## src/rtl/clock_ctrl_pkg.sv

```systemverilog
// -----------------------------------------------------------------------------
// clock_ctrl_pkg
// Shared types and defaults for the time-of-day set controller.
//   mode_t       : controller mode; the encoding is driven out unchanged as
//                  field_sel (0 RUN, 1 SET_HR, 2 SET_MIN, 3 SET_SEC).
//   *_DEF        : default periods in clock cycles for a 50 MHz clock.
//   next_mode()  : mode sequence applied on each mode-button press.
// -----------------------------------------------------------------------------
package clock_ctrl_pkg;

  typedef enum logic [1:0] {
    RUN     = 2'd0,
    SET_HR  = 2'd1,
    SET_MIN = 2'd2,
    SET_SEC = 2'd3
  } mode_t;

  localparam int REPEAT_DLY_DEF = 25_000_000;  // 0.5 s hold before auto-repeat
  localparam int REPEAT_PER_DEF = 5_000_000;   // 10 repeats per second
  localparam int BLINK_PER_DEF  = 12_500_000;  // 0.25 s blink half-period
  localparam int TIMEOUT_DEF    = 500_000_000; // 10 s idle before back to RUN

  // RUN -> SET_HR -> SET_MIN -> SET_SEC -> RUN
  function automatic mode_t next_mode(input mode_t m);
    mode_t n;
    case (m)
      RUN:     n = SET_HR;
      SET_HR:  n = SET_MIN;
      SET_MIN: n = SET_SEC;
      default: n = RUN;
    endcase
    return n;
  endfunction

endpackage

```

## src/rtl/clock_set_ctrl_if.sv

```systemverilog
// -----------------------------------------------------------------------------
// clock_set_ctrl_if
// Groups the button inputs and counter-chain control outputs of
// clock_set_ctrl.
//   mode_btn, adj_btn : debounced, synchronous, active-high levels (master drives)
//   run_en            : chain enable, high only in RUN
//   inc_hr, inc_min   : one-cycle increment pulses
//   clr_sec           : one-cycle seconds/tick clear pulse
//   field_sel         : current mode (mode_t encoding)
//   blink             : display blank toggle for the selected field
//   state_dbg         : FSM state, for checkers
// Signalling: there is no valid/ready pair on this block. Buttons are plain
// levels sampled on every rising clock edge and only their rising edges (plus
// the hold duration of adj_btn) carry meaning. Every output is a register
// updated on the edge that decided it; pulses are high for exactly one cycle
// and are never accepted or back-pressured by the receiver.
// -----------------------------------------------------------------------------
interface clock_set_ctrl_if;
  import clock_ctrl_pkg::*;

  logic       mode_btn;
  logic       adj_btn;
  logic       run_en;
  logic       inc_hr;
  logic       inc_min;
  logic       clr_sec;
  logic [1:0] field_sel;
  logic       blink;
  mode_t      state_dbg;

  modport master (
    output mode_btn, adj_btn,
    input  run_en, inc_hr, inc_min, clr_sec, field_sel, blink, state_dbg
  );

  modport slave (
    input  mode_btn, adj_btn,
    output run_en, inc_hr, inc_min, clr_sec, field_sel, blink, state_dbg
  );

endinterface

```

## src/rtl/clock_set_ctrl_btn_repeat.sv

```systemverilog
// -----------------------------------------------------------------------------
// btn_repeat
// Rise detection, hold timing and auto-repeat for a single push-button.
//   clock, reset_n : clock and asynchronous active-low reset
//   btn            : debounced button level
//   active         : the current edge may act on the button; when low the hold
//                    is cancelled and the button must be released and pressed
//                    again before anything else is produced
//   rpt_en         : auto-repeat permitted for the current hold
//   press          : combinational pulse on an accepted rising edge
//   rpt            : combinational pulse for each auto-repeat
// The rise edge loads the hold counter with 1, so the counter holds the number
// of held edges so far. The first repeat fires when it reaches DLY, after which
// it restarts at 1 and fires every PER edges.
// -----------------------------------------------------------------------------
module btn_repeat #(
  parameter int DLY = 8,
  parameter int PER = 4
) (
  input  logic clock,
  input  logic reset_n,
  input  logic btn,
  input  logic active,
  input  logic rpt_en,
  output logic press,
  output logic rpt
);

  localparam int CNT_TOP = (DLY > PER) ? DLY : PER;
  localparam int CW      = $clog2(CNT_TOP + 1);

  localparam logic [CW-1:0] DLY_C = CW'(DLY);
  localparam logic [CW-1:0] PER_C = CW'(PER);
  localparam logic [CW-1:0] TOP_C = CW'(CNT_TOP);
  localparam logic [CW-1:0] ONE_C = CW'(1);

  logic          btn_q,   btn_d;
  logic          armed_q, armed_d;  // current hold was accepted as a press
  logic          phase_q, phase_d;  // 0: initial delay, 1: repeating
  logic [CW-1:0] cnt_q,   cnt_d;
  logic          rise;

  always_comb begin
    btn_d   = btn;
    armed_d = armed_q;
    phase_d = phase_q;
    cnt_d   = cnt_q;
    press   = 1'b0;
    rpt     = 1'b0;
    rise    = btn & ~btn_q;

    if (!btn || !active) begin
      // Release or cancellation both drop the hold immediately.
      armed_d = 1'b0;
      phase_d = 1'b0;
      cnt_d   = '0;
    end else if (rise) begin
      press   = 1'b1;
      armed_d = 1'b1;
      phase_d = 1'b0;
      cnt_d   = ONE_C;
    end else if (armed_q && rpt_en) begin
      if (!phase_q && (cnt_q == DLY_C)) begin
        rpt     = 1'b1;
        phase_d = 1'b1;
        cnt_d   = ONE_C;
      end else if (phase_q && (cnt_q == PER_C)) begin
        rpt   = 1'b1;
        cnt_d = ONE_C;
      end else if (cnt_q != TOP_C) begin
        cnt_d = cnt_q + 1'b1;
      end
    end
  end

  always_ff @(posedge clock or negedge reset_n) begin
    if (!reset_n) begin
      btn_q   <= 1'b0;
      armed_q <= 1'b0;
      phase_q <= 1'b0;
      cnt_q   <= '0;
    end else begin
      btn_q   <= btn_d;
      armed_q <= armed_d;
      phase_q <= phase_d;
      cnt_q   <= cnt_d;
    end
  end

endmodule

```

## src/rtl/clock_set_ctrl.sv

```systemverilog
// -----------------------------------------------------------------------------
// clock_set_ctrl
// Mode/adjust controller for the HH:MM:SS counter chain. The mode button steps
// RUN -> SET_HR -> SET_MIN -> SET_SEC -> RUN; the adjust button increments the
// selected field (with auto-repeat for hours and minutes) or clears seconds.
//   clock, reset_n : 50 MHz clock, asynchronous active-low reset
//   bus (slave)    : buttons in; run_en, inc_hr, inc_min, clr_sec, field_sel,
//                    blink and state_dbg out (all registered, 1-cycle latency)
// Optional build macro CLOCK_SET_CTRL_TIMEOUT_EN adds an idle counter that
// returns the controller to RUN after TIMEOUT cycles without a button rise in
// a SET mode. Without it SET modes persist until the mode button is pressed.
// -----------------------------------------------------------------------------
module clock_set_ctrl
  import clock_ctrl_pkg::*;
#(
  parameter int REPEAT_DLY = REPEAT_DLY_DEF,
  parameter int REPEAT_PER = REPEAT_PER_DEF,
  parameter int BLINK_PER  = BLINK_PER_DEF,
  parameter int TIMEOUT    = TIMEOUT_DEF
) (
  input logic             clock,
  input logic             reset_n,
  clock_set_ctrl_if.slave bus
);

  if (REPEAT_DLY < 1 || REPEAT_PER < 1 || BLINK_PER < 1 || TIMEOUT < 1) begin : g_param_err
    $error("clock_set_ctrl: all periods must be at least 1 cycle");
  end

  localparam int BW = $clog2(BLINK_PER + 1);
  localparam logic [BW-1:0] BLINK_LAST = BW'(BLINK_PER - 1);

  mode_t         state_q,   state_d;
  logic          mode_q;
  logic          run_en_q,  run_en_d;
  logic          inc_hr_q,  inc_hr_d;
  logic          inc_min_q, inc_min_d;
  logic          clr_sec_q, clr_sec_d;
  logic          blink_q,   blink_d;
  logic [BW-1:0] bcnt_q,    bcnt_d;

  logic mode_rise;
  logic timeout_hit;
  logic adj_active;
  logic adj_rpt_en;
  logic adj_press;
  logic adj_rpt;

  assign mode_rise = bus.mode_btn & ~mode_q;

  // A mode change (button or timeout) on this edge wins over adj and cancels
  // any hold in progress; RUN ignores adj altogether.
  assign adj_active = (state_q != RUN) && !mode_rise && !timeout_hit;
  assign adj_rpt_en = (state_q == SET_HR) || (state_q == SET_MIN);

  btn_repeat #(
    .DLY (REPEAT_DLY),
    .PER (REPEAT_PER)
  ) u_adj (
    .clock   (clock),
    .reset_n (reset_n),
    .btn     (bus.adj_btn),
    .active  (adj_active),
    .rpt_en  (adj_rpt_en),
    .press   (adj_press),
    .rpt     (adj_rpt)
  );

`ifdef CLOCK_SET_CTRL_TIMEOUT_EN
  localparam int IW = $clog2(TIMEOUT + 1);
  localparam logic [IW-1:0] IDLE_LAST = IW'(TIMEOUT - 1);

  logic [IW-1:0] idle_q, idle_d;
  logic          adj_q;
  logic          adj_rise;

  assign adj_rise = bus.adj_btn & ~adj_q;

  always_comb begin
    idle_d      = idle_q;
    timeout_hit = 1'b0;
    if ((state_q == RUN) || mode_rise || adj_rise) begin
      idle_d = '0;
    end else if (idle_q == IDLE_LAST) begin
      // This edge completes TIMEOUT idle cycles.
      timeout_hit = 1'b1;
      idle_d      = '0;
    end else begin
      idle_d = idle_q + 1'b1;
    end
  end

  always_ff @(posedge clock or negedge reset_n) begin
    if (!reset_n) begin
      idle_q <= '0;
      adj_q  <= 1'b0;
    end else begin
      idle_q <= idle_d;
      adj_q  <= bus.adj_btn;
    end
  end
`else
  assign timeout_hit = 1'b0;
`endif

  always_comb begin
    state_d   = state_q;
    run_en_d  = 1'b1;
    inc_hr_d  = 1'b0;
    inc_min_d = 1'b0;
    clr_sec_d = 1'b0;
    blink_d   = blink_q;
    bcnt_d    = bcnt_q;

    if (mode_rise) begin
      state_d = next_mode(state_q);
    end else if (timeout_hit) begin
      state_d = RUN;
    end

    run_en_d = (state_d == RUN);

    // press/rpt only occur when state is unchanged, so state_q selects the
    // field and at most one pulse output is set.
    inc_hr_d  = (adj_press | adj_rpt) && (state_q == SET_HR);
    inc_min_d = (adj_press | adj_rpt) && (state_q == SET_MIN);
    clr_sec_d = adj_press && (state_q == SET_SEC);

    if (state_d == RUN) begin
      blink_d = 1'b0;
      bcnt_d  = '0;
    end else if (mode_rise) begin
      // Entering a SET mode starts with the field blanked-on phase.
      blink_d = 1'b1;
      bcnt_d  = '0;
    end else if (bcnt_q == BLINK_LAST) begin
      blink_d = ~blink_q;
      bcnt_d  = '0;
    end else begin
      bcnt_d = bcnt_q + 1'b1;
    end
  end

  always_ff @(posedge clock or negedge reset_n) begin
    if (!reset_n) begin
      state_q   <= RUN;
      mode_q    <= 1'b0;
      run_en_q  <= 1'b1;
      inc_hr_q  <= 1'b0;
      inc_min_q <= 1'b0;
      clr_sec_q <= 1'b0;
      blink_q   <= 1'b0;
      bcnt_q    <= '0;
    end else begin
      state_q   <= state_d;
      mode_q    <= bus.mode_btn;
      run_en_q  <= run_en_d;
      inc_hr_q  <= inc_hr_d;
      inc_min_q <= inc_min_d;
      clr_sec_q <= clr_sec_d;
      blink_q   <= blink_d;
      bcnt_q    <= bcnt_d;
    end
  end

  assign bus.run_en    = run_en_q;
  assign bus.inc_hr    = inc_hr_q;
  assign bus.inc_min   = inc_min_q;
  assign bus.clr_sec   = clr_sec_q;
  assign bus.field_sel = state_q;
  assign bus.blink     = blink_q;
  assign bus.state_dbg = state_q;

endmodule

```

## src/flat_wrapper.sv

```systemverilog
// flat-port wrapper written by rule: the top's interface ports become plain ports
module clock_set_ctrl_flat import clock_ctrl_pkg::*;
#(
  parameter int REPEAT_DLY = REPEAT_DLY_DEF,
  parameter int REPEAT_PER = REPEAT_PER_DEF,
  parameter int BLINK_PER  = BLINK_PER_DEF,
  parameter int TIMEOUT    = TIMEOUT_DEF
)
  (clock, reset_n, bus_mode_btn, bus_adj_btn, bus_run_en, bus_inc_hr, bus_inc_min, bus_clr_sec, bus_field_sel, bus_blink, bus_state_dbg);
  clock_set_ctrl_if bus_i ();
  input logic clock;
  input logic reset_n;
  input wire logic [$bits(bus_i.mode_btn)-1:0] bus_mode_btn;
  input wire logic [$bits(bus_i.adj_btn)-1:0] bus_adj_btn;
  output wire logic [$bits(bus_i.run_en)-1:0] bus_run_en;
  output wire logic [$bits(bus_i.inc_hr)-1:0] bus_inc_hr;
  output wire logic [$bits(bus_i.inc_min)-1:0] bus_inc_min;
  output wire logic [$bits(bus_i.clr_sec)-1:0] bus_clr_sec;
  output wire logic [$bits(bus_i.field_sel)-1:0] bus_field_sel;
  output wire logic [$bits(bus_i.blink)-1:0] bus_blink;
  output wire logic [$bits(bus_i.state_dbg)-1:0] bus_state_dbg;
  assign bus_i.mode_btn = bus_mode_btn;
  assign bus_i.adj_btn = bus_adj_btn;
  assign bus_run_en = bus_i.run_en;
  assign bus_inc_hr = bus_i.inc_hr;
  assign bus_inc_min = bus_i.inc_min;
  assign bus_clr_sec = bus_i.clr_sec;
  assign bus_field_sel = bus_i.field_sel;
  assign bus_blink = bus_i.blink;
  assign bus_state_dbg = bus_i.state_dbg;
  clock_set_ctrl #(.REPEAT_DLY(REPEAT_DLY), .REPEAT_PER(REPEAT_PER), .BLINK_PER(BLINK_PER), .TIMEOUT(TIMEOUT)) u_core (.clock(clock), .reset_n(reset_n), .bus(bus_i));
endmodule
```

## config.mk

```make
export PLATFORM = asap7
export DESIGN_NAME = clock_set_ctrl_flat
export DESIGN_NICKNAME = d
export VERILOG_FILES = /design/src/rtl/clock_ctrl_pkg.sv /design/src/rtl/clock_set_ctrl_if.sv /design/src/rtl/clock_set_ctrl_btn_repeat.sv /design/src/rtl/clock_set_ctrl.sv /design/src/flat_wrapper.sv
export SDC_FILE = /design/constraint.sdc
export NUM_CORES = 1
export LEC_CHECK = 0
export BUFFER_PORTS_ARGS = -buffer_cell BUFx2_ASAP7_75t_R
export CORE_MARGIN = 0.75
export CORE_UTILIZATION = 30
export CORNER = BC
export DETAILED_ROUTE_END_ITERATION = 10
export GPL_TIMING_DRIVEN = 0
export PLACE_DENSITY = 0.45
export SLEW_MARGIN = 40
export SYNTH_ARGS = -nofsm -noshare
export SYNTH_HDL_FRONTEND = slang
export SYNTH_SLANG_ARGS = --single-unit
```

## constraint.sdc

```tcl
# times in ps, capacitances in fF
create_clock -name clock -period 685 [get_ports clock]
set_input_delay 137 -clock clock [delete_from_list [all_inputs] [get_ports clock]]
set_output_delay 137 -clock clock [all_outputs]
set_load 5 [all_outputs]
```

==> reports/results.txt, run 1 <==
DR pass1 iterations: 4
Clock Tree Root: BUFx4
TritonCTS buffer count: 9
Required time of the critical path: 548 ps
Grt M2 use: 14.15%
GP Congestion: 0.5178
Setup crit end kind: primary output
Post-Synthesis Cell Area: 49.30 sq um
Critical path type: register to primary output
Total number of vias: 3387
GRT overflow: 0
Die width: 14.32 um
Pwr Density: 5693 nW/um^2
Share of layout cells above drive strength 1: 25.29%
Slew HR: 81.95%
Final #Nets: 426
Synth Area per Inst: 0.1458 sq um
Hold WC Path Type: register to register
Number of diodes: 0
Cts hold-fix bufs: 0
# rows: 47
Top Ports: 13
Power, Total: 329.2 uW
Final min period: 306.8 ps
Crit-path max FO: 6
Setup Buffers After CTS: 0
CTS tree: done
DP HPWL: 689.1 um
Largest net degree at the start of global routing: 26
Final hold viol count: 0
Chip height: 14.32 um
M2 WL: 431 um
Data arrival, critical path: 170 ps
Iter 0 DRT Violations: 110
Placed inst area: 56.13 sq um
WHS: 42.66 ps
Slew Limit Fails: 0
M4 GRT Util: 1.459%
Post-route cell area: 57.82 sq um
Number of fill cells: 798
Clock Skew: 3.165 ps
Sequential area share after synthesis: 46.14%
Max Cap Viol: 0
M3 GRT Util: 11.48%
Yosys warning total: 1
Routed wl M3: 465 um
Avg Vias per Cell: 6.501
Antenna-violating nets left: 0
Port Buf Inserts: 12
Later-pin clock latency in the skew report: 47 ps
Endpoints failing setup: 0
Core Box Area: 162.4 sq um
Unique masters post-synth: 34
DR WL M4: 41 um
Clock buffer depth: 2
Startpoint types: register
Sink Count: 60
Number of global-route vias before repair: 3189
Tcrit/Tclk final: 44.78%
Area grow syn2layout: 17.30%
CTS H-tree lvls: 3
Post-CTS resize count: 0
RSZ-0062 raised after global routing: false
Final Util: 35.60%
Grt peak-use layer: M2
Number of synthesized register bits: 60
Global-route usage over all layers: 6.029%
Leakage power: 27.40 nW
Drt wl/cell: 1.854 um
Max IR drop VDD: 0.9717 mV
Worst-Margin Slew: 57.77 ps
Setup TNS: 0 ps
Final wirelength: 966 um
DRC Markers: 0
Initial core utilization: 30.35%
Global-route wire length before repair: 1572 um
Worst-path clk slew: 17 ps
Most frequent cells in the layout: DFFASRHQNx1 (60), TIEHIx1 (60), INVx1 (33)
Max frequency: 3260 MHz
Die area: 205.0 sq um
Run status: finished clean
Post-Syn Instances: 338
-- worst max-delay path: stages, from the launching register on --
cell         delay [ps]
DFFASRHQNx1          60
INVx1                24
BUFx2                18
BUFx2                18
-- cell usage after synthesis --
| cell | instances | share of area, % |
|---|---|---|
| NOR3x1 | 1 | 0.33 |
| OR4x1 | 10 | 2.1 |
| OA211x2 | 5 | 1.2 |
| OR3x4 | 1 | 0.27 |
| AND4x1 | 12 | 2.5 |
| OAI21x1 | 15 | 3.5 |
| OR2x2 | 6 | 1.1 |
| XOR2x2 | 4 | 1.3 |
| OR5x1 | 5 | 1.2 |
| AO21x1 | 10 | 1.8 |
| AND3x1 | 19 | 3.4 |
| NOR2x1 | 18 | 3.2 |
| AOI22x1 | 3 | 0.89 |
| NAND3x1 | 2 | 0.65 |
| XNOR2x2 | 2 | 0.65 |
| BUFx4f | 1 | 0.24 |
| OR5x2 | 1 | 0.27 |
| AND2x2 | 18 | 3.2 |
| TIEHIx1 | 1 | 0.089 |
| OA21x2 | 14 | 2.9 |
| BUFx2 | 14 | 2.1 |
| OR4x2 | 2 | 0.47 |
| OR3x2 | 2 | 0.41 |
| BUFx3 | 2 | 0.35 |
| AND5x1 | 6 | 1.4 |
| NAND2x1 | 23 | 4.1 |
| INVx1 | 33 | 2.9 |
| AOI21x1 | 9 | 2.1 |
| OR3x1 | 16 | 2.8 |
| DFFASRHQNx1 | 60 | 46 |
| OAI22x1 | 12 | 3.5 |
| NAND2x2 | 1 | 0.30 |
| AO32x1 | 5 | 1.2 |
| BUFx6f | 5 | 1.5 |
-- layout make-up --
type                            count  area (sq um)  share of cell area (%)
Buffer                             22         2.041                   3.530
Clock buffer                       11         1.268                   2.194
Clock inverter                      5        0.4228                  0.7312
Inverter                           33         1.443                   2.496
Multi-Input combinational cell    222         23.02                   39.81
Sequential cell                    60         22.74                   39.33
Tap cell                           94         2.741                   4.740
Tie cell                           60         2.624                   4.539
Timing Repair Buffer               14         1.516                   2.622
-- flip-flops by register name (all words and copies together), names as in the netlist --
signal                cells
u_core.bus.field_sel      2
u_core.bus.blink          1
u_core.mode_q             1
u_core.u_adj.cnt_q       25
u_core.bus.run_en         1
u_core.u_adj.armed_q      1
u_core.bus.inc_hr         1
u_core.u_adj.btn_q        1
u_core.bus.clr_sec        1
u_core.bcnt_q            24
u_core.bus.inc_min        1
u_core.u_adj.phase_q      1
-- power by group --
group	switching, mW	internal [mW]	leakage (nW)	total (mW)
Sequential	0.0112	0.0951	6.12	0.106
Combinational	0.0700	0.0489	20.0	0.119
Clock	0.0553	0.0487	1.30	0.104
Total	0.137	0.193	27.4	0.329
-- routing by layer --
layer  vias to the layer above  share of wire (%)
M3                          99                 48
M6                           0                  0
M1                        1297                  -
M5                           0                2.9
M7                           -                  0
M4                          28                4.2
M2                        1963                 45
-- final timing paths --
check / end / depth (start not counted) / startpoint / slack (ps)
setup / recovery: bus_state_dbg[0] / 3 / u_core.bus.field_sel[0]$_DFF_PN0_ / 378
hold / removal: u_core.u_adj.cnt_q[24]$_DFFE_PN0P_ / 1 / u_core.u_adj.cnt_q[24]$_DFFE_PN0P_ / 43
setup reg to reg: u_core.bcnt_q[20]$_DFF_PN0_ / 9 / u_core.bcnt_q[0]$_DFF_PN0_ / 394
hold reg to reg: u_core.u_adj.cnt_q[24]$_DFFE_PN0P_ / 1 / u_core.u_adj.cnt_q[24]$_DFFE_PN0P_ / 43
max in group asynchronous: u_core.bus.run_en$_DFF_PN1_ / 2 / reset_n / 536
min in group asynchronous: u_core.u_adj.cnt_q[20]$_DFFE_PN0P_ / 1 / reset_n / 95
-- logic make-up after synthesis --
logic type / count (synthesis) / synth area share [%]
buffers and inverters: 55 / 7.069
and+or+nand+nor: 143 / 27.60
AOI/OAI and AO/OA: 73 / 17.15
other: 1 / 0.08873
xor gates and xnor gates: 6 / 1.952
DFF: 60 / 46.14
-- through the flow --
stage / cells / worst slack, ps
after floorplan: 397 / 391.0
after global placement: 503 / 348.7
after detailed placement: 505 / 348.1
after CTS: 521 / 376.4
after global routing: 521 / 370.0
final: 521 / 378.2
(Power assumes the default switching activity.)
==> inputs of run 2 (changes only) <==
PLACE_DENSITY = 0.46   (was 0.45)
clock period = 275 ps   (was 685 ps; I/O delays follow)
==> run 2 against run 1 <==
  * Global-route usage increased by 0.12 points
  * Critical path depth is 6 higher
  * Worst hold slack lost 34 ps
  * Clock skew increased by 0.20 ps
  * Worst setup slack lost 370 ps
  * Highest routed layer unchanged
  * Largest cell class unchanged
  * Largest power group unchanged
  * Clock-buffer cell count up 3
  * Utilization up 0.75 points
  * Critical endpoint is now u_core.bcnt_q[20]$_DFF_PN0_
  * Cell area is 2.1% higher
  * Routed wire length increased by 1.8%
==> reports/results.txt, run 2 (same netlist as run 1, synthesis figures left out) <==
Critical path type: register to register
GRT overflow: 0
Worst setup margin: 6.359 ps
DR pass1 iterations: 3
Core Box Area: 162.4 sq um
Max Cap Viol: 0
Die area: 205.0 sq um
Crit path from: u_core.bcnt_q[1]$_DFF_PN0_
Hold depth: 1
Max frequency: 3722 MHz
GP Congestion: 0.5285
Most flops, register: u_core.u_adj.cnt_q
Global-route wire length before repair: 1611 um
Share of layout cells above drive strength 1: 27.00%
Crit-path max FO: 9
Slew Limit Fails: 0
Max IR drop VDD: 3.629 mV
Cts hold-fix bufs: 0
M2 WL: 433 um
DR WL M4: 45 um
Setup TNS: 0 ps
Required time of the critical path: 309 ps
Hold Startpoint: bus_adj_btn
Startpoint types: register
Launch point of the worst reg-to-reg path: u_core.bcnt_q[1]$_DFF_PN0_
# rows: 47
Slew HR: 79.11%
Number of global-route vias before repair: 3189
TritonCTS buffer count: 9
Chip height: 14.32 um
Avg Vias per Cell: 6.446
Antenna-violating nets left: 0
Clock buffer depth: 2
Tcrit/Tclk final: 97.69%
Data arrival, critical path: 302 ps
Max reg flops: 25
Number of diodes: 0
Largest net degree at the start of global routing: 25
Most frequent cells in the layout: DFFASRHQNx1 (60), TIEHIx1 (60), INVx1 (33)
Worst-Margin Slew: 66.84 ps
Sink Count: 60
Run status: finished clean
Final #Nets: 436
Hold endpoint: u_core.u_adj.btn_q$_DFF_PN0_
Later-pin clock latency in the skew report: 47 ps
Final min period: 268.6 ps
Clock Tree Root: BUFx4
Total number of vias: 3423
Worst-path clk slew: 16 ps
Internal reg-to-reg setup slack: 6 ps
Leakage power: 29.23 nW
Hold WC Path Type: input pin to register
CTS H-tree lvls: 3
Global-route usage over all layers: 6.144%
Pwr Density: 14720 nW/um^2
Drt wl/cell: 1.851 um
RSZ-0062 raised after global routing: false
Top Ports: 13
DP HPWL: 699.2 um
Final hold viol count: 0
Iter 0 DRT Violations: 83
Die width: 14.32 um
Area grow syn2layout: 19.79%
R2R cell count: 9
Routed wl M3: 490 um
Initial core utilization: 30.35%
CTS tree: done
Endpoints failing setup: 0
Pre-CTS setup slack: -7.373 ps
Port Buf Inserts: 12
DRC Markers: 0
R2r endpoint: u_core.bcnt_q[20]$_DFF_PN0_
Setup crit end kind: register
Final wirelength: 983 um
Clock Skew: 3.361 ps
-- run 2: cell count changes in the layout (fill, tap and decap cells not counted), sizes merged --
cell,delta
BUF,+13
INV,-3
-- run 2: routing by layer --
metal	vias up	share of wire, %	global-route usage, %
M6	0	0	0
M1	1317	-	-
M7	-	0	0
M5	0	1.3	1.365
M4	21	4.6	2.361
M2	1975	44	14.28
M3	110	50	11.98
-- run 2: worst max-delay path, stage by stage, from the launching register on --
cell and delay, ps:
DFFASRHQNx1 44, OR5x1 37, BUFx6f 17, OR4x1 26
BUFx3 15, OR3x1 22, BUFx6f 17, OR4x1 33
XOR2x2 28, AND2x2 14
-- run 2: what timing repair did --
item | 4_1_cts | 5_1_grt
gates resized for setup | 0 | 2
pin swaps | 0 | 2
gates cloned | 0 | 0
endpoints found under the setup margin | 3 | 15
endpoints found under the hold margin | 0 | 0
setup buffers | 4 | 6
-- run 2: area by class of cell --
cell class	instances	area, sq um
Clock inverter	2	0.1604
Tie cell	60	2.624
Buffer	22	2.114
Tap cell	94	2.741
Timing Repair Buffer	24	2.391
Fill cell	836	103.4
Inverter	33	1.443
Multi-Input combinational cell	222	23.02
Clock buffer	14	1.808
Sequential cell	60	22.74
-- run 2: metrics by stage --
| stage | utilization (%) | total power [mW] | area, sq um | hold slack [ps] | cells |
|---|---|---|---|---|---|
| detailed placement | 34.56 | 0.5686 | 56.13 | 42.76 | 505 |
| global route | 36.36 | 0.9036 | 59.05 | 5.105 | 531 |
| floorplan | - | 0.5071 | 51.88 | 29.21 | 397 |
| CTS | 35.99 | 0.8775 | 58.45 | 7.207 | 525 |
| finish | 36.36 | 0.8690 | 59.05 | 8.727 | 531 |
| global placement | 34.17 | 0.5642 | 55.49 | 41.86 | 503 |
-- run 2: worst max path at each step --
stage	to	slack, ps
CTS	u_core.u_adj.cnt_q[14]$_DFFE_PN0P_	0.1
detailed placement	u_core.bcnt_q[20]$_DFF_PN0_	-7
floorplan	u_core.bcnt_q[20]$_DFF_PN0_	3
finish	u_core.bcnt_q[20]$_DFF_PN0_	6
global route	u_core.bcnt_q[20]$_DFF_PN0_	3
global placement	u_core.bcnt_q[20]$_DFF_PN0_	-7
-- run 2: where the power goes --
| part | total, mW | switching, mW | internal [mW] |
|---|---|---|---|
| Sequential | 0.256 | 0.0189 | 0.237 |
| Clock | 0.292 | 0.125 | 0.167 |
| Combinational | 0.321 | 0.187 | 0.134 |
| Total | 0.869 | 0.331 | 0.538 |
==> inputs of run 3 (changes only) <==
CORE_UTILIZATION = 35   (was 30)
CTS_CLUSTER_SIZE = 12   (was not set)
PLACE_DENSITY = 0.52   (was 0.46)
SYNTH_HIERARCHICAL = 1   (was not set)
SYNTH_MINIMUM_KEEP_SIZE = 0   (was not set)
==> run 3 against run 2 <==
  * Clock-buffer cell count is the same
  * Worst hold slack worse by 0.35 ps
  * First-iteration DRC count up 70%
  * Synthesized cell count decreased by 0.59%
  * Die area is 15% lower
  * Worst setup slack improved by 17 ps
  * Routed wire length down 6.5%
  * Sequential share of layout area is 1.8 points higher
  * Global-route usage rose by 0.63 points
  * Via count decreased by 1.3%
  * Highest routed layer unchanged
==> reports/results.txt, run 3 <==
Run status: finished clean
Avg Vias per Cell: 6.635
Share of layout cells above drive strength 1: 24.11%
Internal power: 476.1 uW
Flop pwr share: 33.4%
Largest net degree at the start of global routing: 24
M2 WL: 421 um
Global-route wire length before repair: 1524 um
Pre-CTS setup slack: 24.09 ps
Most flops, register: u_core/u_adj/cnt_q
Yosys top cell by area: DFFASRHQNx1
Final Util: 41.42%
DRC Markers: 0
CTS tree: done
Max reg flops: 25
Hold endpoint: u_core/mode_q$_DFF_PN0_
Worst setup margin: 23.18 ps
Hold depth: 1
R2r endpoint: u_core/bcnt_q[15]$_DFF_PN0_
Critical path type: register to register
Final #Nets: 423
Yosys warning total: 34
Slew Limit Fails: 0
Required time of the critical path: 309 ps
Post-Syn Instances: 336
Max Cap Viol: 0
Clock Skew: 2.893 ps
Sequential area share after synthesis: 47.22%
Cts hold-fix bufs: 0
TritonCTS buffer count: 9
Core Box Area: 136.0 sq um
Area grow syn2layout: 16.98%
Top Ports: 13
Setup TNS: 0 ps
Top cells by area, synth: DFFASRHQNx1 (47%), AO21x1 (6.0%), AND3x1 (5.1%)
Initial core utilization: 35.41%
Sink Count: 60
Combinational share of power: 33.4%
Die width: 13.23 um
Launch point of the worst reg-to-reg path: u_core/bcnt_q[0]$_DFF_PN0_
Top FF cell, synth: DFFASRHQNx1
Antenna-violating nets left: 0
Endpoints failing setup: 0
Hold Startpoint: bus_mode_btn
GRT overflow: 0
Switching share of power: 37.19%
Post-Synthesis Cell Area: 48.17 sq um
Total number of vias: 3377
RSZ-0062 raised after global routing: false
Final hold viol count: 0
Max frequency: 3971 MHz
Later-pin clock latency in the skew report: 46 ps
Synth top area share: 47.22%
Die area: 175.1 sq um
Max IR drop VDD: 3.696 mV
Synth cell count leaders: DFFASRHQNx1 (60), INVx1 (45), AO21x1 (33)
Number of global-route vias before repair: 3199
Clock Tree Root: BUFx4
Chip height: 13.23 um
Final min period: 251.8 ps
R2R cell count: 6
Clock buffer depth: 2
Most frequent cells in the layout: DFFASRHQNx1 (60), TIEHIx1 (60), INVx1 (45)
Setup crit end kind: register
Top-count cell post-synth: DFFASRHQNx1
GP Congestion: 0.5335
Internal reg-to-reg setup slack: 23 ps
Post-CTS resize count: 0
Number of diodes: 0
DR pass1 iterations: 3
Iter 0 DRT Violations: 141
DR WL M4: 42 um
Slew HR: 79.17%
Synth Area per Inst: 0.1434 sq um
Startpoint types: register
WHS: 8.377 ps
Worst-Margin Slew: 66.65 ps
Global-route usage over all layers: 6.776%
Power, Total: 758.1 uW
Number of synthesized register bits: 60
DP HPWL: 642.7 um
Final wirelength: 919 um
Setup Buffers After CTS: 0
Leakage power: 26.56 nW
CTS H-tree lvls: 3
Drt wl/cell: 1.806 um
Port Buf Inserts: 12
Pwr Density: 13450 nW/um^2
Number of fill cells: 707
Routed wl M3: 436 um
Unique masters post-synth: 37
FFs w/ async S/R, synth: 100.0%
Tcrit/Tclk final: 91.57%
Clock power share: 33.2%
Data arrival, critical path: 286 ps
Crit-path max FO: 10
Worst-path clk slew: 15 ps
Switch Pwr: 282.0 uW
# rows: 43
Hold WC Path Type: input pin to register
## run 3: cell count changes after synthesis, sizes merged, moves of 5 or more
cell	before	now
AO21	10	33
OR3	19	13
OR2	6	16
OAI21	15	6
AND3	19	29
AO22	0	5
AND2	18	13
OAI22	12	0
OA21	14	3
INV	33	45
NAND2	24	16
BUF	22	12
AOI21	9	1
## run 3: worst max-delay path, stage by stage (launching register included)
cell and delay (ps):
DFFASRHQNx1 55, OR5x1 49, OR5x1 50, BUFx6f 23, OR4x1 31, NAND2x1 9, AND3x2 21
## run 3: layout make-up
| cell class | count | area, sq um | area share (%) |
|---|---|---|---|
| clock buffers | 14 | 1.545 | 2.743 |
| flip-flops and latches | 60 | 22.74 | 40.36 |
| plain buffers | 12 | 0.9769 | 1.734 |
| repair buffers | 14 | 1.516 | 2.691 |
| multi-input cells | 217 | 22.39 | 39.74 |
| clock inverters | 1 | 0.07290 | 0.1294 |
| well taps | 86 | 2.508 | 4.450 |
| inverters | 45 | 1.968 | 3.493 |
| tie cells | 60 | 2.624 | 4.657 |
## run 3: how the worst max path moves through the flow
| stage | endpoint | start | slack [ps] | cells past startpoint |
|---|---|---|---|---|
| global placement | u_core/u_adj/cnt_q[23]$_DFFE_PN0P_ | bus_mode_btn | 24 | 10 |
| floorplan | u_core/bcnt_q[15]$_DFF_PN0_ | u_core/bcnt_q[0]$_DFF_PN0_ | 39 | 6 |
| finish | u_core/bcnt_q[15]$_DFF_PN0_ | u_core/bcnt_q[0]$_DFF_PN0_ | 23 | 6 |
| detailed placement | u_core/u_adj/cnt_q[23]$_DFFE_PN0P_ | bus_mode_btn | 24 | 10 |
| global route | u_core/bcnt_q[15]$_DFF_PN0_ | u_core/bcnt_q[0]$_DFF_PN0_ | 15 | 6 |
| CTS | u_core/bcnt_q[15]$_DFF_PN0_ | u_core/bcnt_q[0]$_DFF_PN0_ | 23 | 6 |
## run 3: cells by family after synthesis
| family | synth area share (%) |
|---|---|
| other | 0.1816 |
| xor gates and xnor gates | 2.996 |
| AOI/OAI and AO/OA | 14.07 |
| buffers and inverters | 6.114 |
| and+or+nand+nor | 29.42 |
| DFF | 47.22 |
## run 3: layer usage
layer / up-vias / GRT usage [%] / share of wire (%)
M5: 0 / 2.466 / 2.0
M4: 15 / 1.605 / 4.6
M2: 1975 / 16.53 / 46
M3: 104 / 12.76 / 47
M1: 1283 / - / -
M7: - / 0 / 0
M6: 0 / 0 / 0
## run 3: power by group through the flow
| stage | logic [mW] | clock network (mW) | registers (mW) |
|---|---|---|---|
| after global placement | 0.249 | 0 | 0.259 |
| final | 0.253 | 0.252 | 0.253 |
| after global routing | 0.265 | 0.269 | 0.255 |
| after floorplan | 0.203 | 0 | 0.256 |
| after CTS | 0.254 | 0.257 | 0.253 |
| after detailed placement | 0.254 | 0 | 0.259 |
## run 3: stage by stage
| step | instances | cell area, sq um |
|---|---|---|
| floorplan | 394 | 50.71 |
| global placement | 492 | 54.09 |
| detailed placement | 494 | 54.73 |
| CTS | 509 | 56.35 |
| global route | 509 | 56.35 |
| finish | 509 | 56.35 |
